## config.mk

```make
export PLATFORM = asap7
export DESIGN_NAME = debug_scan_arb
export DESIGN_NICKNAME = d
export VERILOG_FILES = /design/src/rtl/dbg_pkg.sv /design/src/rtl/dbg_rr_arb.sv /design/src/rtl/debug_scan_arb.sv
export SDC_FILE = /design/constraint.sdc
export NUM_CORES = 1
export LEC_CHECK = 0
export ABC_AREA = 1
export BUFFER_PORTS_ARGS = -buffer_cell BUFx4_ASAP7_75t_R
export CORE_ASPECT_RATIO = 0.8
export CORE_MARGIN = 1
export CORE_UTILIZATION = 60
export CORNER = BC
export CTS_BUF_LIST = BUFx4_ASAP7_75t_R
export DETAILED_ROUTE_END_ITERATION = 12
export HOLD_SLACK_MARGIN = 12.0
export PLACE_DENSITY_LB_ADDON = 0.2
export SLEW_MARGIN = 20
export SYNTH_ARGS = -nofsm -noshare
export SYNTH_HDL_FRONTEND = slang
export SYNTH_SLANG_ARGS = --single-unit
```

## constraint.sdc

```tcl
# times in ps, capacitances in fF
create_clock -name debug_clk -period 560 [get_ports debug_clk]
set_input_delay 112 -clock debug_clk [delete_from_list [all_inputs] [get_ports debug_clk]]
set_output_delay 112 -clock debug_clk [all_outputs]
set_load 10 [all_outputs]
```

## src/rtl/dbg_pkg.sv

```systemverilog
// Shared definitions for the debug scan arbiter: FSM encoding, line levels, gap limits.
// The PAR state exists only when DBG_PARITY_EN is defined.
package dbg_pkg;

  typedef enum logic [2:0] {
    S_IDLE,
    S_START,
    S_ID,
    S_DATA,
`ifdef DBG_PARITY_EN
    S_PAR,
`endif
    S_STOP,
    S_GAP
  } state_t;

  localparam logic START_BIT = 1'b0;
  localparam logic STOP_BIT  = 1'b1;

  localparam int unsigned GAP_MIN = 0;
  localparam int unsigned GAP_MAX = 15;

endpackage

```

## src/rtl/dbg_rr_arb.sv

```systemverilog
// Combinational 4-way round-robin picker; search starts at last+1 and wraps,
// so the previous winner has the lowest priority.
module dbg_rr_arb
  import dbg_pkg::*;
(
  input  logic [3:0] req,
  input  logic [1:0] last,
  output logic       valid,
  output logic [1:0] grant
);

  logic [1:0] idx;

  always_comb begin
    valid = |req;
    grant = last;
    idx   = '0;
    // Walk from furthest to nearest so the nearest requester overwrites last.
    for (int unsigned i = 4; i >= 1; i--) begin
      idx = last + 2'(i);
      if (req[idx]) grant = idx;
    end
  end

endmodule

```

## src/rtl/debug_scan_arb.sv

```systemverilog
// Debug scan arbiter: grants one of four status groups round-robin and shifts
// start, group id, status word, optional parity (DBG_PARITY_EN) and stop out serially.
module debug_scan_arb
  import dbg_pkg::*;
#(
  parameter int unsigned DW      = 16,
  parameter int unsigned GAP_CYC = 2
) (
  input  logic            debug_clk,
  input  logic            reset,
  input  logic            enable,
  input  logic [3:0]      req,
  input  logic [4*DW-1:0] data,
  output logic [3:0]      ack,
  output logic            debug_out,
  output logic            frame_active,
  output logic [1:0]      grp_id
);

  localparam int unsigned CW      = $clog2(DW) + 1;
  localparam int unsigned GAP_EFF = (GAP_CYC > GAP_MAX) ? GAP_MAX : GAP_CYC;

  state_t          state;
  logic [1:0]      last_grant;
  logic [DW-1:0]   shreg;
  logic [CW-1:0]   bit_cnt;
  logic [3:0]      gap_cnt;
  logic            arb_valid;
  logic [1:0]      arb_grant;
  logic            frame_done;
  logic [DW-1:0]   grant_word;
`ifdef DBG_PARITY_EN
  logic            parity;
`endif

  dbg_rr_arb u_arb (
    .req   (req),
    .last  (last_grant),
    .valid (arb_valid),
    .grant (arb_grant)
  );

  assign grant_word = data[arb_grant*DW +: DW];

  // A new grant may be taken in IDLE or on the edge that would otherwise
  // return to IDLE, so consecutive frames are separated by the gap alone.
  always_comb begin
    frame_done = 1'b0;
    case (state)
      S_IDLE:  frame_done = 1'b1;
      S_STOP:  frame_done = (GAP_EFF == 0);
      S_GAP:   frame_done = (gap_cnt == '0);
      default: frame_done = 1'b0;
    endcase
  end

  always_ff @(posedge debug_clk or posedge reset) begin
    if (reset) begin
      state        <= S_IDLE;
      last_grant   <= 2'd3;
      shreg        <= '0;
      bit_cnt      <= '0;
      gap_cnt      <= '0;
      ack          <= '0;
      debug_out    <= STOP_BIT;
      frame_active <= 1'b0;
      grp_id       <= '0;
`ifdef DBG_PARITY_EN
      parity       <= 1'b0;
`endif
    end else begin
      ack <= '0;
      if (frame_done && enable && arb_valid) begin
        state          <= S_START;
        ack[arb_grant] <= 1'b1;
        debug_out      <= START_BIT;
        frame_active   <= 1'b1;
        grp_id         <= arb_grant;
        last_grant     <= arb_grant;
        shreg          <= grant_word;
`ifdef DBG_PARITY_EN
        parity         <= ^{arb_grant, grant_word};
`endif
      end else begin
        case (state)
          S_START: begin
            state     <= S_ID;
            debug_out <= grp_id[1];
            bit_cnt   <= CW'(1);
          end
          S_ID: begin
            if (bit_cnt == '0) begin
              state     <= S_DATA;
              debug_out <= shreg[DW-1];
              shreg     <= shreg << 1;
              bit_cnt   <= CW'(DW - 1);
            end else begin
              debug_out <= grp_id[0];
              bit_cnt   <= bit_cnt - 1'b1;
            end
          end
          S_DATA: begin
            if (bit_cnt == '0) begin
`ifdef DBG_PARITY_EN
              state     <= S_PAR;
              debug_out <= parity;
`else
              state     <= S_STOP;
              debug_out <= STOP_BIT;
`endif
            end else begin
              debug_out <= shreg[DW-1];
              shreg     <= shreg << 1;
              bit_cnt   <= bit_cnt - 1'b1;
            end
          end
`ifdef DBG_PARITY_EN
          S_PAR: begin
            state     <= S_STOP;
            debug_out <= STOP_BIT;
          end
`endif
          S_STOP: begin
            frame_active <= 1'b0;
            debug_out    <= STOP_BIT;
            if (GAP_EFF == 0) begin
              state <= S_IDLE;
            end else begin
              state   <= S_GAP;
              gap_cnt <= 4'(GAP_EFF - 1);
            end
          end
          S_GAP: begin
            debug_out <= STOP_BIT;
            if (gap_cnt == '0) state <= S_IDLE;
            else               gap_cnt <= gap_cnt - 1'b1;
          end
          default: begin
            state     <= S_IDLE;
            debug_out <= STOP_BIT;
          end
        endcase
      end
    end
  end

endmodule
```

# Word-level counts from Yosys, hierarchy flattened
# Index checks and enable logic that the tools add are counted.
dict set report word_totals {
  elab_cells 80
  output_inout_bits 8
  input_bits 71
  mem_bits_rw 0
  register_bits 38
  mem_count 0
  rom_bits 0
  latch_bits 0
}
dict set report op_classes {
  magnitude_cmp 5
  n_addsub 5
  eq_ne 11
  n_reduce_logical 15
  multipliers 0
  bitwise 1
  n_mux 33
  shift 1
  div 0
}
# operator n
set op_table {}
lappend op_table {{indexed part select 64 x 7 -> 16 bit} 1}
lappend op_table {{two-way mux 16 bit} 3}
lappend op_table {{case mux 16 bit (2 select lines)} 1}
lappend op_table {{case mux 3 bit (5 select lines)} 1}
lappend op_table {{case mux 5 bit (3 select lines)} 1}
lappend op_table {{less-than comparator 2 x 3 -> 1 bit, second input constant} 4}
lappend op_table {{two-way mux 3 bit} 4}
lappend op_table {{!= test 3 bit, second input constant} 4}
lappend op_table {{AND reduction 3 bit} 4}
lappend op_table {{two-way mux 5 bit} 2}
lappend op_table {{two-way mux 1 bit} 9}
lappend op_table {{two-way mux 4 bit} 2}
lappend op_table {{case mux 4 bit (2 select lines)} 1}
lappend op_table {{binary-select mux 1 bit (select 2 bit)} 3}
lappend op_table {{== test 3 x 2 -> 1 bit, second input constant} 2}
lappend op_table {{== test 3 bit, second input constant} 2}
lappend op_table {{two-way mux 2 bit} 3}
lappend op_table {{nonzero test 3 bit} 2}
lappend op_table {{logical NOT 5 bit} 1}
lappend op_table {{subtractor 5 x 1 -> 5 bit, second input constant} 1}
lappend op_table {{adder 2 bit, second input constant} 2}
lappend op_table {{logical NOT 4 bit} 1}
lappend op_table {{!= test 2 bit, second input constant} 2}
lappend op_table {{nonzero test 2 bit} 2}
lappend op_table {{11 further kinds} 13}

# Depth between registers and ports, before layout
# Gate-level depths: netlist of the first run.
dict set report logic_depth {
  ltp_word 11
  ltp_mapped 14
  mapped_depth_nobuf 11
}

# Modules after synthesis
# Synthesis of the first run repeated with hierarchy kept, for this count alone.
dict set report hier_totals {
  cells_unflattened 315
  hier_area_um2 43.463
}
# module seq_area_each_um2 instances area_per_inst_um2 cells_per_inst
set by_module_without_submodules {}
lappend by_module_without_submodules {debug_scan_arb 14.405 1 40.080 285}
lappend by_module_without_submodules {dbg_rr_arb 0.000 1 3.383 30}

# Worst setup path before layout of the first run
# No wires, ideal clock.
dict set report synth_path {
  path_kind {input -> register}
  from {input req[1]}
  to {register ack[3]}
  t_required_ps 545.3
  path_stages 11
  t_arrival_ps 264.4
  path_slack_ps 280.9
  setup_time_ps 14.7
  n_path_buf 2
  cell_sequence {AND2x2 -> NOR2x1 -> NOR2x1 -> NOR2x2 -> OAI21x1 -> OAI21x1 -> BUFx6f -> INVx6 -> BUFx12f -> NOR2x1 -> OA21x2}
}
dict set report synth_between {
  elab_chain_len 10
  elab_cells_between_ends 17
  classes_between {order compare: 2; mux: 12; reduce/logical: 3}
}
# element line_no
set synth_lines {}
lappend synth_lines {{start: declaration} debug_scan_arb.sv:12} ;# input logic [3:0] req,
lappend synth_lines {{binary-select mux 1 bit (select 2 bit)} dbg_rr_arb.sv:21} ;# if (req[idx]) grant = idx;
lappend synth_lines {{two-way mux 1 bit (implied by the code)} dbg_rr_arb.sv:21}
lappend synth_lines {{two-way mux 2 bit (3 in a row)} dbg_rr_arb.sv:21}
lappend synth_lines {{less-than comparator 2 x 3 -> 1 bit (implied by the code) or >= comparator 2 x 1 -> 1 bit (tied branches)} debug_scan_arb.sv:75} ;# ack[arb_grant] <= 1'b1;
lappend synth_lines {{logical AND 1 bit (implied by the code)} debug_scan_arb.sv:75}
lappend synth_lines {{two-way mux 1 bit (implied by the code)} debug_scan_arb.sv:75}
lappend synth_lines {{demux 1 bit (select 2 bit)} debug_scan_arb.sv:75}
lappend synth_lines {{two-way mux 4 bit (*)} debug_scan_arb.sv:73} ;# if (frame_done && enable && arb_valid) begin
lappend synth_lines {{end signal: assignment} debug_scan_arb.sv:64} ;# ack <= '0;
lappend synth_lines {{end signal: assignment} debug_scan_arb.sv:72} ;# ack <= '0;
lappend synth_lines {{end signal: indexed assignment} debug_scan_arb.sv:75}
lappend synth_lines {{end: declaration} debug_scan_arb.sv:14} ;# output logic [3:0] ack,
# Every way passes the cells marked *; elsewhere a longest branch is shown, timed or not. The select of a mux whose other input is x is not followed.
# A chain may end at the register's enable or synchronous reset.

# Worst setup path after layout of the first run
dict set report layout_path {
  from {register last_grant[0]}
  to {register shreg[15]}
}
dict set report layout_between {
  elab_chain_len 8
  elab_cells_between_ends 14
  classes_between {add/sub: 3; shift: 1; mux: 10}
}
# element line_no
set layout_lines {}
lappend layout_lines {{start: declaration} debug_scan_arb.sv:24} ;# logic [1:0] last_grant;
lappend layout_lines {{start signal: assignment} debug_scan_arb.sv:79} ;# last_grant <= arb_grant;
lappend layout_lines {{adder 2 bit} dbg_rr_arb.sv:20} ;# idx = last + 2'(i);
lappend layout_lines {{binary-select mux 1 bit (select 2 bit)} dbg_rr_arb.sv:21}
lappend layout_lines {{two-way mux 1 bit (implied by the code)} dbg_rr_arb.sv:21}
lappend layout_lines {{two-way mux 2 bit (2 in a row)} dbg_rr_arb.sv:21}
lappend layout_lines {{two-way mux 2 bit (*)} dbg_rr_arb.sv:21}
lappend layout_lines {{indexed part select 64 x 7 -> 16 bit (*)} debug_scan_arb.sv:43} ;# assign grant_word = data[arb_grant*DW +: DW];
lappend layout_lines {{two-way mux 16 bit (*)} debug_scan_arb.sv:73}
lappend layout_lines {{end signal: assignment} debug_scan_arb.sv:80} ;# shreg <= grant_word;
lappend layout_lines {{end signal: assignment} debug_scan_arb.sv:95} ;# shreg <= shreg << 1;
lappend layout_lines {{end signal: assignment} debug_scan_arb.sv:113} ;# shreg <= shreg << 1;
lappend layout_lines {{end: declaration} debug_scan_arb.sv:25} ;# logic [DW-1:0] shreg;
# Marks and branches as above.

==> Flow_metrics.wiki, run 1 <==
{| class="wikitable"
! Metric !! Value
|-
| Status || finished, final reports clean
|-
| GR Layer Usage M4 || around 3.6%
|-
| CTS tree || built
|-
| Total setup violations reported at the end of the flow || 0
|-
| Count of routing violations after the opening detailed-route iteration || 80
|-
| Async set-or-reset flop fraction in the synthesized netlist || 100%
|-
| VDD IR max || 10.6 mV
|-
| Achievable Freq || 3000 MHz
|-
| Type of the tightest min-delay check || register to register
|-
| Commonest cells post-synth || OAI21x1 (89), INVx1 (44), AOI21x1 (38), DFFASRHQNx1 (38), NAND2x1 (25)
|-
| Post-layout instance count excluding filler cells || 509
|-
| Maximum number of pins on one net before global-route repair || 35
|-
| Global-route wire length before repair || between 1.5 and 2 mm
|-
| Clk_skew || ~2.8 ps
|-
| Hold bufs inserted after CTS || 0
|-
| Clock tree root buffer cell || BUFx4
|-
| Clock transition at the registers of the reported paths || 18 ps
|-
| Antenna diode count || 0
|-
| Post-CTS resize count || 0
|-
| Max-Cap Viols || 0
|-
| HPWL reported at the end of detailed placement || 727 µm
|-
| Flip-flop and latch area || ~14 µm²
|-
| Post-CTS Repair Setup Buffers || 0
|-
| Pin slew with the least headroom to its limit || about 150 ps
|-
| Fill cell instance count of the final layout || 417
|-
| Worst setup slack after placement || 200 ps
|-
| Dpl cell area || 54.9 µm²
|-
| Dpl cells || between 500 and 600
|-
| Avg Cell Area, Syn || ~0.13 µm²
|-
| Yosys top cell by area || DFFASRHQNx1
|-
| Number of warnings reported in the yosys synthesis log || 1
|-
| Total detailed-routing wirelength || slightly above 900 µm
|-
| Clk sink count || 38
|-
| Maximum level of the CTS H-tree || 2
|-
| Final Total Pwr || roughly 0.0011 W
|-
| Count of cell types in the netlist || 32
|-
| Global-route M2 utilization || 24.1%
|-
| Power density over cell area || 19000 nW/µm²
|-
| Global route hottest layer || M2
|-
| Ratio of cells with drive above 1 in the final layout || 26.3%
|-
| Total I/O pin count || 79
|-
| Number of remaining DRC errors || 0
|-
| Most frequent cell after synthesis || OAI21x1
|-
| Final period demand of the worst path || 334 ps
|-
| CP required || around 600 ps
|-
| Die Outline Area || 116 µm²
|-
| Leakage power of the design || 28.1 nW
|-
| Most used flip-flop cell after synthesis || DFFASRHQNx1
|-
| Critical Path Sink Type || register
|-
| Final cycle utilization of the critical path || 59.6%
|-
| Final Worst Setup Slack || 226 ps
|-
| Largest cells by area after synthesis || DFFASRHQNx1 (31%), OAI21x1 (23%), AOI21x1 (9.6%)
|-
| Die Span Y || approximately 10 µm
|-
| Clock latency at the later pin of the worst-skew pair || 42 ps
|-
| Summed instance area of the synthesized netlist || 46.0 µm²
|-
| Pins over their slew limit || 0
|-
| Arrival time reported for the critical path endpoint || 363 ps
|-
| Critical Path Start Type || register
|-
| Seq/Total Area, Yosys || a little under a third
|-
| Total GRT Usage || roughly a tenth
|-
| Fraction of post-synthesis cell area in the top cell type by area || 31.3%
|-
| Gate count of the mapped netlist || between 300 and 400
|-
| Final weighted congestion of routability-driven global placement || 0.589
|-
| Summed area of non-filler cells in the final layout || 55.6 µm²
|-
| Slew headroom || around 54%
|-
| Overall overflow remaining after global route || 0
|-
| Maximum fanout along the worst path || 22
|-
| Final ANT Viol Nets || 0
|-
| Chip width || 11.8 µm
|-
| Maximum clock path buffer count || 2
|-
| Vias in the first global route || 3360
|-
| Drt pass-1 iters || 3
|-
| Kind of critical path || register to register
|-
| Setup TNS Final || 0 ps
|-
| Unrepaired setup endpoints after global routing || no
|-
| #FFs+latches synth || 38
|-
| Initial standard-cell utilization of the core || 62.6%
|-
| Routed via count divided by cell count || 6.93
|-
| Number of hold violations in the final report || 0
|-
| Area of the core || 73.5 µm²
|-
| Global-route M3 utilization || 18.5%
|-
| # port buffers || 78
|-
| Vias || 3527
|-
| Post-layout net count || 523
|-
| Post-DR wirelength/cell || about 1.8 µm
|-
| Number of standard-cell rows in the floorplan || 28
|-
| Synthesis-to-layout area growth || 20.9%
|-
| Total clock buffers created by CTS || 5
|-
| Area occupied by multi-input gates || 26.5 µm²
|}
## layer usage
layer	routed length, µm	vias up
M7	0	-
M6	0	2
M5	49	2
M4	120	48
M3	431	255
M2	311	1877
M1	-	1343
## cell families after synthesis
logic type      synth area share, %
compound gates                 42.0
flops                          31.3
xor+xnor                       1.05
other cells                  0.0951
buf+inv                        11.0
simple gates                   14.5
## cells in the final DEF, fill, tap and decap left out
cell | netlist | layout
NOR2x2 | 5 | 5
AOI22x1 | 16 | 16
AOI211x1 | 1 | 1
AOI21x1 | 38 | 38
INVx1 | 44 | 44
AND2x4 | 1 | 1
OR4x1 | 2 | 2
AO21x1 | 11 | 11
AO22x1 | 3 | 3
BUFx4 | 0 | 83
NAND2x1 | 25 | 25
AO32x1 | 1 | 1
INVx2 | 3 | 5
AND2x2 | 8 | 8
TIEHIx1 | 1 | 38
XOR2x2 | 3 | 3
AO221x1 | 1 | 1
NOR3x1 | 1 | 1
INVx6 | 1 | 1
OA21x2 | 4 | 4
NAND2x2 | 2 | 2
NOR2x1 | 16 | 16
BUFx3 | 2 | 4
OAI21x1 | 89 | 89
INVx4 | 1 | 2
INVx3 | 1 | 1
DFFASRHQNx1 | 38 | 38
AND3x1 | 10 | 10
## metrics by stage
step / utilization (%) / hold WS [ps]
after floorplan: - / 35.4
after global placement: 74.7 / 37.1
after detailed placement: 74.7 / 37.5
after CTS: 75.7 / 37.6
after global routing: 75.7 / 39.5
final: 75.7 / 37.4
## worst paths after layout
path,startpoint,to,slack (ps),cells past startpoint
max in group asynchronous,reset,last_grant[0],382,3
min in group asynchronous,reset,bit_cnt[1],91,2
hold / removal,bit_cnt[4],bit_cnt[4],37,1
setup reg to reg,last_grant[0],shreg[15],226,11
setup / recovery,last_grant[0],shreg[15],226,11
hold reg to reg,bit_cnt[4],bit_cnt[4],37,1
## flip-flops by register name, indices dropped and copies added, names as in the netlist
register / cells
last_grant: 2
debug_out: 1
shreg: 16
ack: 4
frame_active: 1
bit_cnt: 5
grp_id: 2
state: 3
gap_cnt: 4
## area by class of cell
| type | instances | area share [%] |
|---|---|---|
| Multi-Input combinational cell | 237 | 47.7 |
| Sequential cell | 38 | 25.9 |
| Timing Repair Buffer | 82 | 14.9 |
| Inverter | 50 | 4.27 |
| Tie cell | 38 | 2.99 |
| Tap cell | 56 | 2.94 |
| Clock buffer | 5 | 0.917 |
| Clock inverter | 3 | 0.367 |
## critical path, stage by stage, from the launching register on
cell and delay (ps):
DFFASRHQNx1 79, INVx4 22, NAND2x2 17, NAND2x2 11
NOR2x1 17, OAI21x1 13, AOI21x1 50, BUFx3 51
OAI21x1 13, AOI21x1 13, OAI21x1 10, NAND2x1 11
## where the power goes
part           switching (W)  internal, W
combinational       0.000552     0.000276
clock              0.0000358    0.0000237
sequential         0.0000274     0.000144
total               0.000615     0.000443
Note: power is estimated with default switching activity, not from simulation.
==> inputs of run 2 (changes only) <==
- ABC_AREA: 1 -> 0
- CORE_UTILIZATION: 60 -> 50
- clock period: 560 -> 285 ps (I/O delays scaled with it)
==> Flow_metrics.wiki, run 2 <==
{| class="wikitable"
! Metric !! Value
|-
| Synthesis-to-layout area growth || 29.0%
|-
| VDD IR max || 7.05 mV (-34%)
|-
| Maximum fanout along the worst path || 15 (-32%)
|-
| Instance count along the most critical hold path || 1 (unchanged)
|-
| Hold bufs inserted after CTS || 0 (unchanged)
|-
| Die Span Y || 9.61 µm (-2.3%)
|-
| Post-layout net count || 438 (-16%)
|-
| Most used flip-flop cell after synthesis || DFFASRHQNx1
|-
| Clock latency at the later pin of the worst-skew pair || 41 ps (about the same)
|-
| Chip width || 11.5 µm (-2.4%)
|-
| Cells on worst reg2reg path || 6 (-5)
|-
| Total GRT Usage || 8.91% (-1.1 points)
|-
| Maximum level of the CTS H-tree || 2 (unchanged)
|-
| Timing startpoint of the critical path || bit_cnt[0]
|-
| Routed via count divided by cell count || 7.12 (+2.8%)
|-
| Reg2reg start || bit_cnt[0]
|-
| Total detailed-routing wirelength || 799 µm (-12%)
|-
| Seq/Total Area, Yosys || 39.8% (+8.5 points)
|-
| CTS tree || built
|-
| M2 layer wirelength in the final routing || 296 µm (-4.8%)
|-
| Yosys top cell by area || DFFASRHQNx1
|-
| Cell-by-cell listing of the critical path || AND5x2, AOI211x1, AO22x1, BUFx3, OAI22x1, AO221x1
|-
| Total setup violations reported at the end of the flow || 0 (unchanged)
|-
| Number of remaining DRC errors || 0 (unchanged)
|-
| Final period demand of the worst path || 232 ps (-102 ps)
|-
| Number of standard-cell rows in the floorplan || 27 (-3.6%)
|-
| Pins over their slew limit || 0 (unchanged)
|-
| Global route hottest layer || M2
|-
| Origin of the worst min-delay path || bit_cnt[4]
|-
| Clk sink count || 38 (unchanged)
|-
| Final Total Pwr || 0.00129 W (+22%)
|-
| Unrepaired setup endpoints after global routing || no
|-
| Type of the tightest min-delay check || register to register
|-
| Antenna diode count || 0 (unchanged)
|-
| Max-Cap Viols || 0 (unchanged)
|-
| Drt pass-1 iters || 2 (-1)
|-
| Status || finished, final reports clean
|-
| Summed instance area of the synthesized netlist || 36.2 µm² (-21%)
|-
| CP required || 312 ps (-278 ps)
|-
| Fraction of post-synthesis cell area in the top cell type by area || 39.8% (+8.5 points)
|-
| Most frequent cell after synthesis || AO21x1
|-
| Total I/O pin count || 79 (unchanged)
|-
| Slew headroom || 66.7% (+12 points)
|-
| Registers with the most flip-flops || shreg x16, bit_cnt x5
|-
| Max reg flops || 16 (unchanged)
|-
| Hold slack || 38.7 ps (+1.36 ps)
|-
| R2r setup slk || 53 ps (-173 ps)
|-
| Global-route M2 utilization || 20.6% (-3.5 points)
|-
| Clock transition at the registers of the reported paths || 15 ps (-3 ps)
|-
| Standard cell with the maximum stage delay on the critical path || DFFASRHQNx1
|-
| Maximum number of pins on one net before global-route repair || 36 (+2.9%)
|-
| Global-route wire length before repair || 1.28 mm (-16%)
|-
| Worst Path Buf+Inv || 1 (-1)
|-
| # port buffers || 78 (unchanged)
|-
| Number of warnings reported in the yosys synthesis log || 1 (unchanged)
|-
| Avg Cell Area, Syn || 0.141 µm² (+5.8%)
|-
| Critical Path Sink Type || register
|-
| Largest cells by area after synthesis || DFFASRHQNx1 (40%), AO21x1 (10%), AND3x1 (9.2%)
|-
| CP top delay family || compound AO/OA/AOI/OAI gates
|-
| Number of hold violations in the final report || 0 (unchanged)
|-
| Vias in the first global route || 2744 (-18%)
|-
| Clk_skew || 3.05 ps (+0.208 ps)
|-
| Final ANT Viol Nets || 0 (unchanged)
|-
| Setup TNS Final || 0 ps (unchanged)
|-
| GR Layer Usage M4 || 3.84% (+0.20 points)
|-
| Initial standard-cell utilization of the core || 52.5% (-10 points)
|-
| Arrival time reported for the critical path endpoint || 259 ps (-104 ps)
|-
| Final weighted congestion of routability-driven global placement || 0.576 (-2.1%)
|-
| Overall overflow remaining after global route || 0 (unchanged)
|-
| Global-route M3 utilization || 16.0% (-2.5 points)
|-
| Clock tree root buffer cell || BUFx4
|-
| Critical Path Start Type || register
|-
| Most frequent cells in the layout || BUFx4 (83), AO21x1 (42), AND3x1 (38), DFFASRHQNx1 (38), TIEHIx1 (38)
|-
| Area of the core || 68.9 µm² (-6.2%)
|-
| Stage delay of the slowest cell on the critical path || 55 ps (-24 ps)
|-
| #FFs+latches synth || 38 (unchanged)
|-
| Total clock buffers created by CTS || 5 (unchanged)
|-
| R2R Path End || shreg[13]
|-
| Hold endpoint || bit_cnt[4]
|-
| Commonest cells post-synth || AO21x1 (42), AND3x1 (38), DFFASRHQNx1 (38)
|-
| Achievable Freq || 4310 MHz (+44%)
|-
| Maximum clock path buffer count || 2 (unchanged)
|-
| Kind of critical path || register to register
|-
| Post-DR wirelength/cell || 1.90 µm (+6.1%)
|-
| Most common cell after layout, fill and taps aside || BUFx4
|-
| Async set-or-reset flop fraction in the synthesized netlist || 100% (unchanged)
|-
| Power density over cell area || 27800 nW/µm² (+46%)
|-
| M3 routed wirelength || 357 µm (-17%)
|-
| Die Outline Area || 111 µm² (-4.6%)
|-
| Post-CTS resize count || 0 (unchanged)
|-
| Reg with most FFs || shreg
|-
| Count of routing violations after the opening detailed-route iteration || 141 (+76%)
|-
| Post-CTS Repair Setup Buffers || 0 (unchanged)
|-
| Routed wl M4 || 97 µm (-19%)
|-
| Pin slew with the least headroom to its limit || 107 ps (-39.3 ps)
|-
| Ratio of cells with drive above 1 in the final layout || 35.0% (+8.7 points)
|-
| Final cycle utilization of the critical path || 81.4% (+22 points)
|-
| Vias || 2992 (-15%)
|-
| Gate count of the mapped netlist || 257 (-26%)
|-
| Count of cell types in the netlist || 33 (+3.1%)
|-
| Leakage power of the design || 23.2 nW (-17%)
|-
| HPWL reported at the end of detailed placement || 625 µm (-14%)
|}
## run 2: changes by cell type in the layout (fill, tap and decap cells not counted), sizes merged, moves of 5 or more
cell,delta
OAI21,-86
AOI21,-32
AO21,+31
INV,-30
AND3,+28
OAI22,+17
AOI22,-16
NAND2,-16
AO221,+15
NOR2,-15
BUF,+5
OR3,+5
## run 2: final cells by class
cell class / count / area (µm²)
timing repair buffer: 87 / 8.75
clock buffer: 5 / 0.510
sequential: 38 / 14.4
inverter: 22 / 0.962
multi-input combinational: 175 / 18.7
fill: 403 / 22.2
clock inverter: 1 / 0.0583
tie: 38 / 1.66
tap: 54 / 1.57
## run 2: how the worst max path moves through the flow
| stage | endpoint | depth (start not counted) |
|---|---|---|
| 2_1_floorplan | shreg[1] | 7 |
| 3_3_place_gp | shreg[1] | 7 |
| 3_5_place_dp | shreg[7] | 7 |
| 4_1_cts | shreg[15] | 6 |
| 5_1_grt | shreg[12] | 6 |
| 6_report | shreg[13] | 6 |
## run 2: per-stage QoR
step,area (µm²),worst slack (ps),utilization (%),std cells
3_5_place_dp,46.1,57.1,66.9,414
3_3_place_gp,46.1,59.6,66.9,414
5_1_grt,46.6,48.3,67.7,420
2_1_floorplan,37.8,65.0,-,294
6_report,46.6,52.9,67.7,420
4_1_cts,46.6,55.1,67.7,420
## run 2: worst reg2reg max path, stage delays in order, from the launching register on
cell         delay (ps)
DFFASRHQNx1          55
AND5x2               37
AOI211x1             32
AO22x1               30
BUFx3                27
OAI22x1              20
AO221x1              18
## run 2: per-layer routing
layer | vias to the layer above | share of wire [%]
M6 | 0 | 0
M7 | - | 0
M5 | 0 | 6.0
M3 | 224 | 45
M1 | 1120 | -
M4 | 49 | 12
M2 | 1599 | 37
## run 2: cells by family after synthesis
kind of cell / synth area share (%)
AO/OA/AOI/OAI: 32.3
XOR/XNOR: 0.444
buffers and inverters: 8.27
flip-flops: 39.8
other: 0.121
AND/OR/NAND/NOR: 19.0
## run 2: power by group
group          internal, W  switching [W]
sequential        0.000291      0.0000986
combinational     0.000385       0.000416
clock            0.0000434      0.0000612
==> inputs of run 3 (changes only) <==
- ABC_AREA: 0 -> 1
- CORE_UTILIZATION: 50 -> 57
- clock period: 285 -> 220 ps (I/O delays scaled with it)
==> Flow_metrics.wiki, run 3 (synthesized netlist as in run 1, its figures left out) <==
{| class="wikitable"
! Metric !! Value
|-
| Status || finished with violations
|-
| Violated checks || setup timing
|-
| Achievable Freq || 4100 MHz (-4.8%)
|-
| Endpoint of the worst setup timing path || shreg[0]
|-
| Count of routing violations after the opening detailed-route iteration || 71 (-50%)
|-
| Reg2reg start || last_grant[0]
|-
| Max-Cap Viols || 0 (unchanged)
|-
| Chip width || 12.0 µm (+4.7%)
|-
| Total I/O pin count || 79 (unchanged)
|-
| Die Span Y || 10.0 µm (+4.5%)
|-
| Arrival time reported for the critical path endpoint || 271 ps (+12 ps)
|-
| Final Worst Setup Slack || -23.6 ps (-76.6 ps)
|-
| Final period demand of the worst path || 244 ps (+11.6 ps)
|-
| Maximum fanout along the worst path || 6 (-9)
|-
| End-of-flow core utilization || 78.3% (+11 points)
|-
| CP required || 248 ps (-65 ps)
|-
| Number of hold violations in the final report || 0 (unchanged)
|-
| Maximum number of pins on one net before global-route repair || 20 (-44%)
|-
| Die Outline Area || 121 µm² (+9.4%)
|-
| Post-DR wirelength/cell || 1.82 µm (-4.6%)
|-
| Pin slew with the least headroom to its limit || 88.5 ps (-18.1 ps)
|-
| Total setup violations reported at the end of the flow || 21 (+21)
|-
| Initial standard-cell utilization of the core || 58.8% (+6.3 points)
|-
| Final ANT Viol Nets || 0 (unchanged)
|-
| Most common cell after layout, fill and taps aside || OAI21x1
|-
| R2r setup slk || -24 ps (-77 ps)
|-
| Total detailed-routing wirelength || 1.00 mm (+26%)
|-
| Total GRT Usage || 10.4% (+1.5 points)
|-
| Antenna diode count || 0 (unchanged)
|-
| Maximum clock path buffer count || 2 (unchanged)
|-
| Clk sink count || 38 (unchanged)
|-
| Clock latency at the later pin of the worst-skew pair || 42 ps (about the same)
|-
| Vias in the first global route || 3541 (+29%)
|-
| Clock transition at the registers of the reported paths || 18 ps (+2 ps)
|-
| Final cycle utilization of the critical path || 111% (+29 points)
|-
| Number of remaining DRC errors || 0 (unchanged)
|-
| Timing startpoint of the critical path || last_grant[0]
|-
| Maximum level of the CTS H-tree || 2 (unchanged)
|-
| Total clock buffers created by CTS || 5 (unchanged)
|-
| Fill cell instance count of the final layout || 384 (-4.7%)
|-
| Max reg flops || 16 (unchanged)
|-
| Clk_skew || 2.81 ps (-0.238 ps)
|-
| Cells on worst reg2reg path || 12 (+6)
|-
| Pins over their slew limit || 0 (unchanged)
|-
| Critical Path Sink Type || register
|-
| Kind of critical path || register to register
|-
| Area of the core || 78.2 µm² (+14%)
|-
| Critical Path Start Type || register
|-
| Clock tree root buffer cell || BUFx4
|-
| Unrepaired setup endpoints after global routing || yes
|-
| Ratio of cells with drive above 1 in the final layout || 33.5% (-1.4 points)
|-
| Number of standard-cell rows in the floorplan || 29 (+7.4%)
|-
| Reg with most FFs || shreg
|-
| Vias || 3745 (+25%)
|-
| Slew headroom || 72.4% (+5.7 points)
|-
| # port buffers || 78 (unchanged)
|-
| R2R Path End || shreg[0]
|-
| Overall overflow remaining after global route || 0 (unchanged)
|-
| Drt pass-1 iters || 3 (+1)
|-
| Type of the tightest min-delay check || input pin to async pin
|-
| Registers with the most flip-flops || shreg x16, bit_cnt x5
|-
| Most frequent cells in the layout || OAI21x1 (89), BUFx4 (83), INVx1 (42)
|-
| Post-layout net count || 565 (+29%)
|-
| Routed via count divided by cell count || 6.77 (-4.9%)
|-
| CTS tree || built
|-
| Global-route wire length before repair || 1.65 mm (+28%)
|-
| Synthesis-to-layout area growth || 33.1%
|-
| HPWL reported at the end of detailed placement || 799 µm (+28%)
|-
| Final weighted congestion of routability-driven global placement || 0.582 (+1.1%)
|}
run 3: cell count changes in the layout (fill, tap and decap cells not counted), moves of 13 or more:
| cell | delta |
|---|---|
| AND3x1 | -28 |
| AO21x1 | -31 |
| AOI21x1 | +32 |
| AOI22x1 | +16 |
| BUFx3 | +20 |
| BUFx6f | +13 |
| INVx1 | +20 |
| NAND2x1 | +15 |
| OAI21x1 | +86 |
| OAI22x1 | -17 |
run 3: final cells by class:
type / instances / area, µm² / share of cell area (%)
clock inverters: 3 / 0.204 / 0.333
tie cells: 38 / 1.66 / 2.71
well taps: 58 / 1.69 / 2.76
repair inverters: 1 / 0.102 / 0.167
repair buffers: 123 / 13.5 / 22.0
flip-flops and latches: 38 / 14.4 / 23.5
multi-input cells: 237 / 26.8 / 43.7
inverters: 50 / 2.46 / 4.02
clock buffers: 5 / 0.510 / 0.833
run 3: routing by layer:
| layer | global-route usage, % | vias up | wire length [µm] |
|---|---|---|---|
| M7 | 0 | - | 0 |
| M6 | 0 | 0 | 0 |
| M5 | 1.72 | 0 | 33 |
| M4 | 4.42 | 46 | 134 |
| M3 | 20.5 | 267 | 489 |
| M2 | 23.7 | 2005 | 346 |
| M1 | - | 1427 | - |
run 3: repair_timing:
item | 4_1_cts | 5_1_grt
endpoints found under the setup margin | 24 | 24
gates resized for setup | 7 | 2
pin swaps | 6 | 1
hold buffers | 0 | 0
setup buffers | 5 | 0
gates cloned | 4 | 1
run 3: worst min-delay path by stage:
| stage | cells after the start | to | startpoint |
|---|---|---|---|
| 6_report | 2 | bit_cnt[1] | reset |
| 5_1_grt | 2 | bit_cnt[0] | reset |
| 4_1_cts | 2 | bit_cnt[2] | reset |
| 3_5_place_dp | 1 | bit_cnt[4] | bit_cnt[4] |
| 3_3_place_gp | 1 | bit_cnt[4] | bit_cnt[4] |
| 2_1_floorplan | 1 | bit_cnt[4] | bit_cnt[4] |
run 3: worst max-delay path, cell delays in order (launching register included):
cell and delay [ps]:
DFFASRHQNx1 48, BUFx3 18, XOR2x2 23, INVx2 11, NOR2x2 11, NOR2x2 14, OAI21x1 19, NOR2x2 21
BUFx3 21, OAI21x1 9, AOI21x1 10, OAI21x1 9, NAND2x1 11
run 3: metrics by stage:
stage	area [µm²]	hold slack (ps)	worst slack (ps)	setup TNS, ps	cells
floorplan	47.9	35.4	-8.21	-132	383
global placement	58.9	36.5	-16.8	-272	535
detailed placement	58.9	37.2	-21.2	-343	535
CTS	61.2	23.6	-17.8	-290	552
global route	61.3	22.9	-31.8	-579	553
finish	61.3	23.5	-23.6	-404	553
Power of run 3 is not shown: default switching activity piles up to over one toggle a cycle in this logic, so the estimate is an artifact.
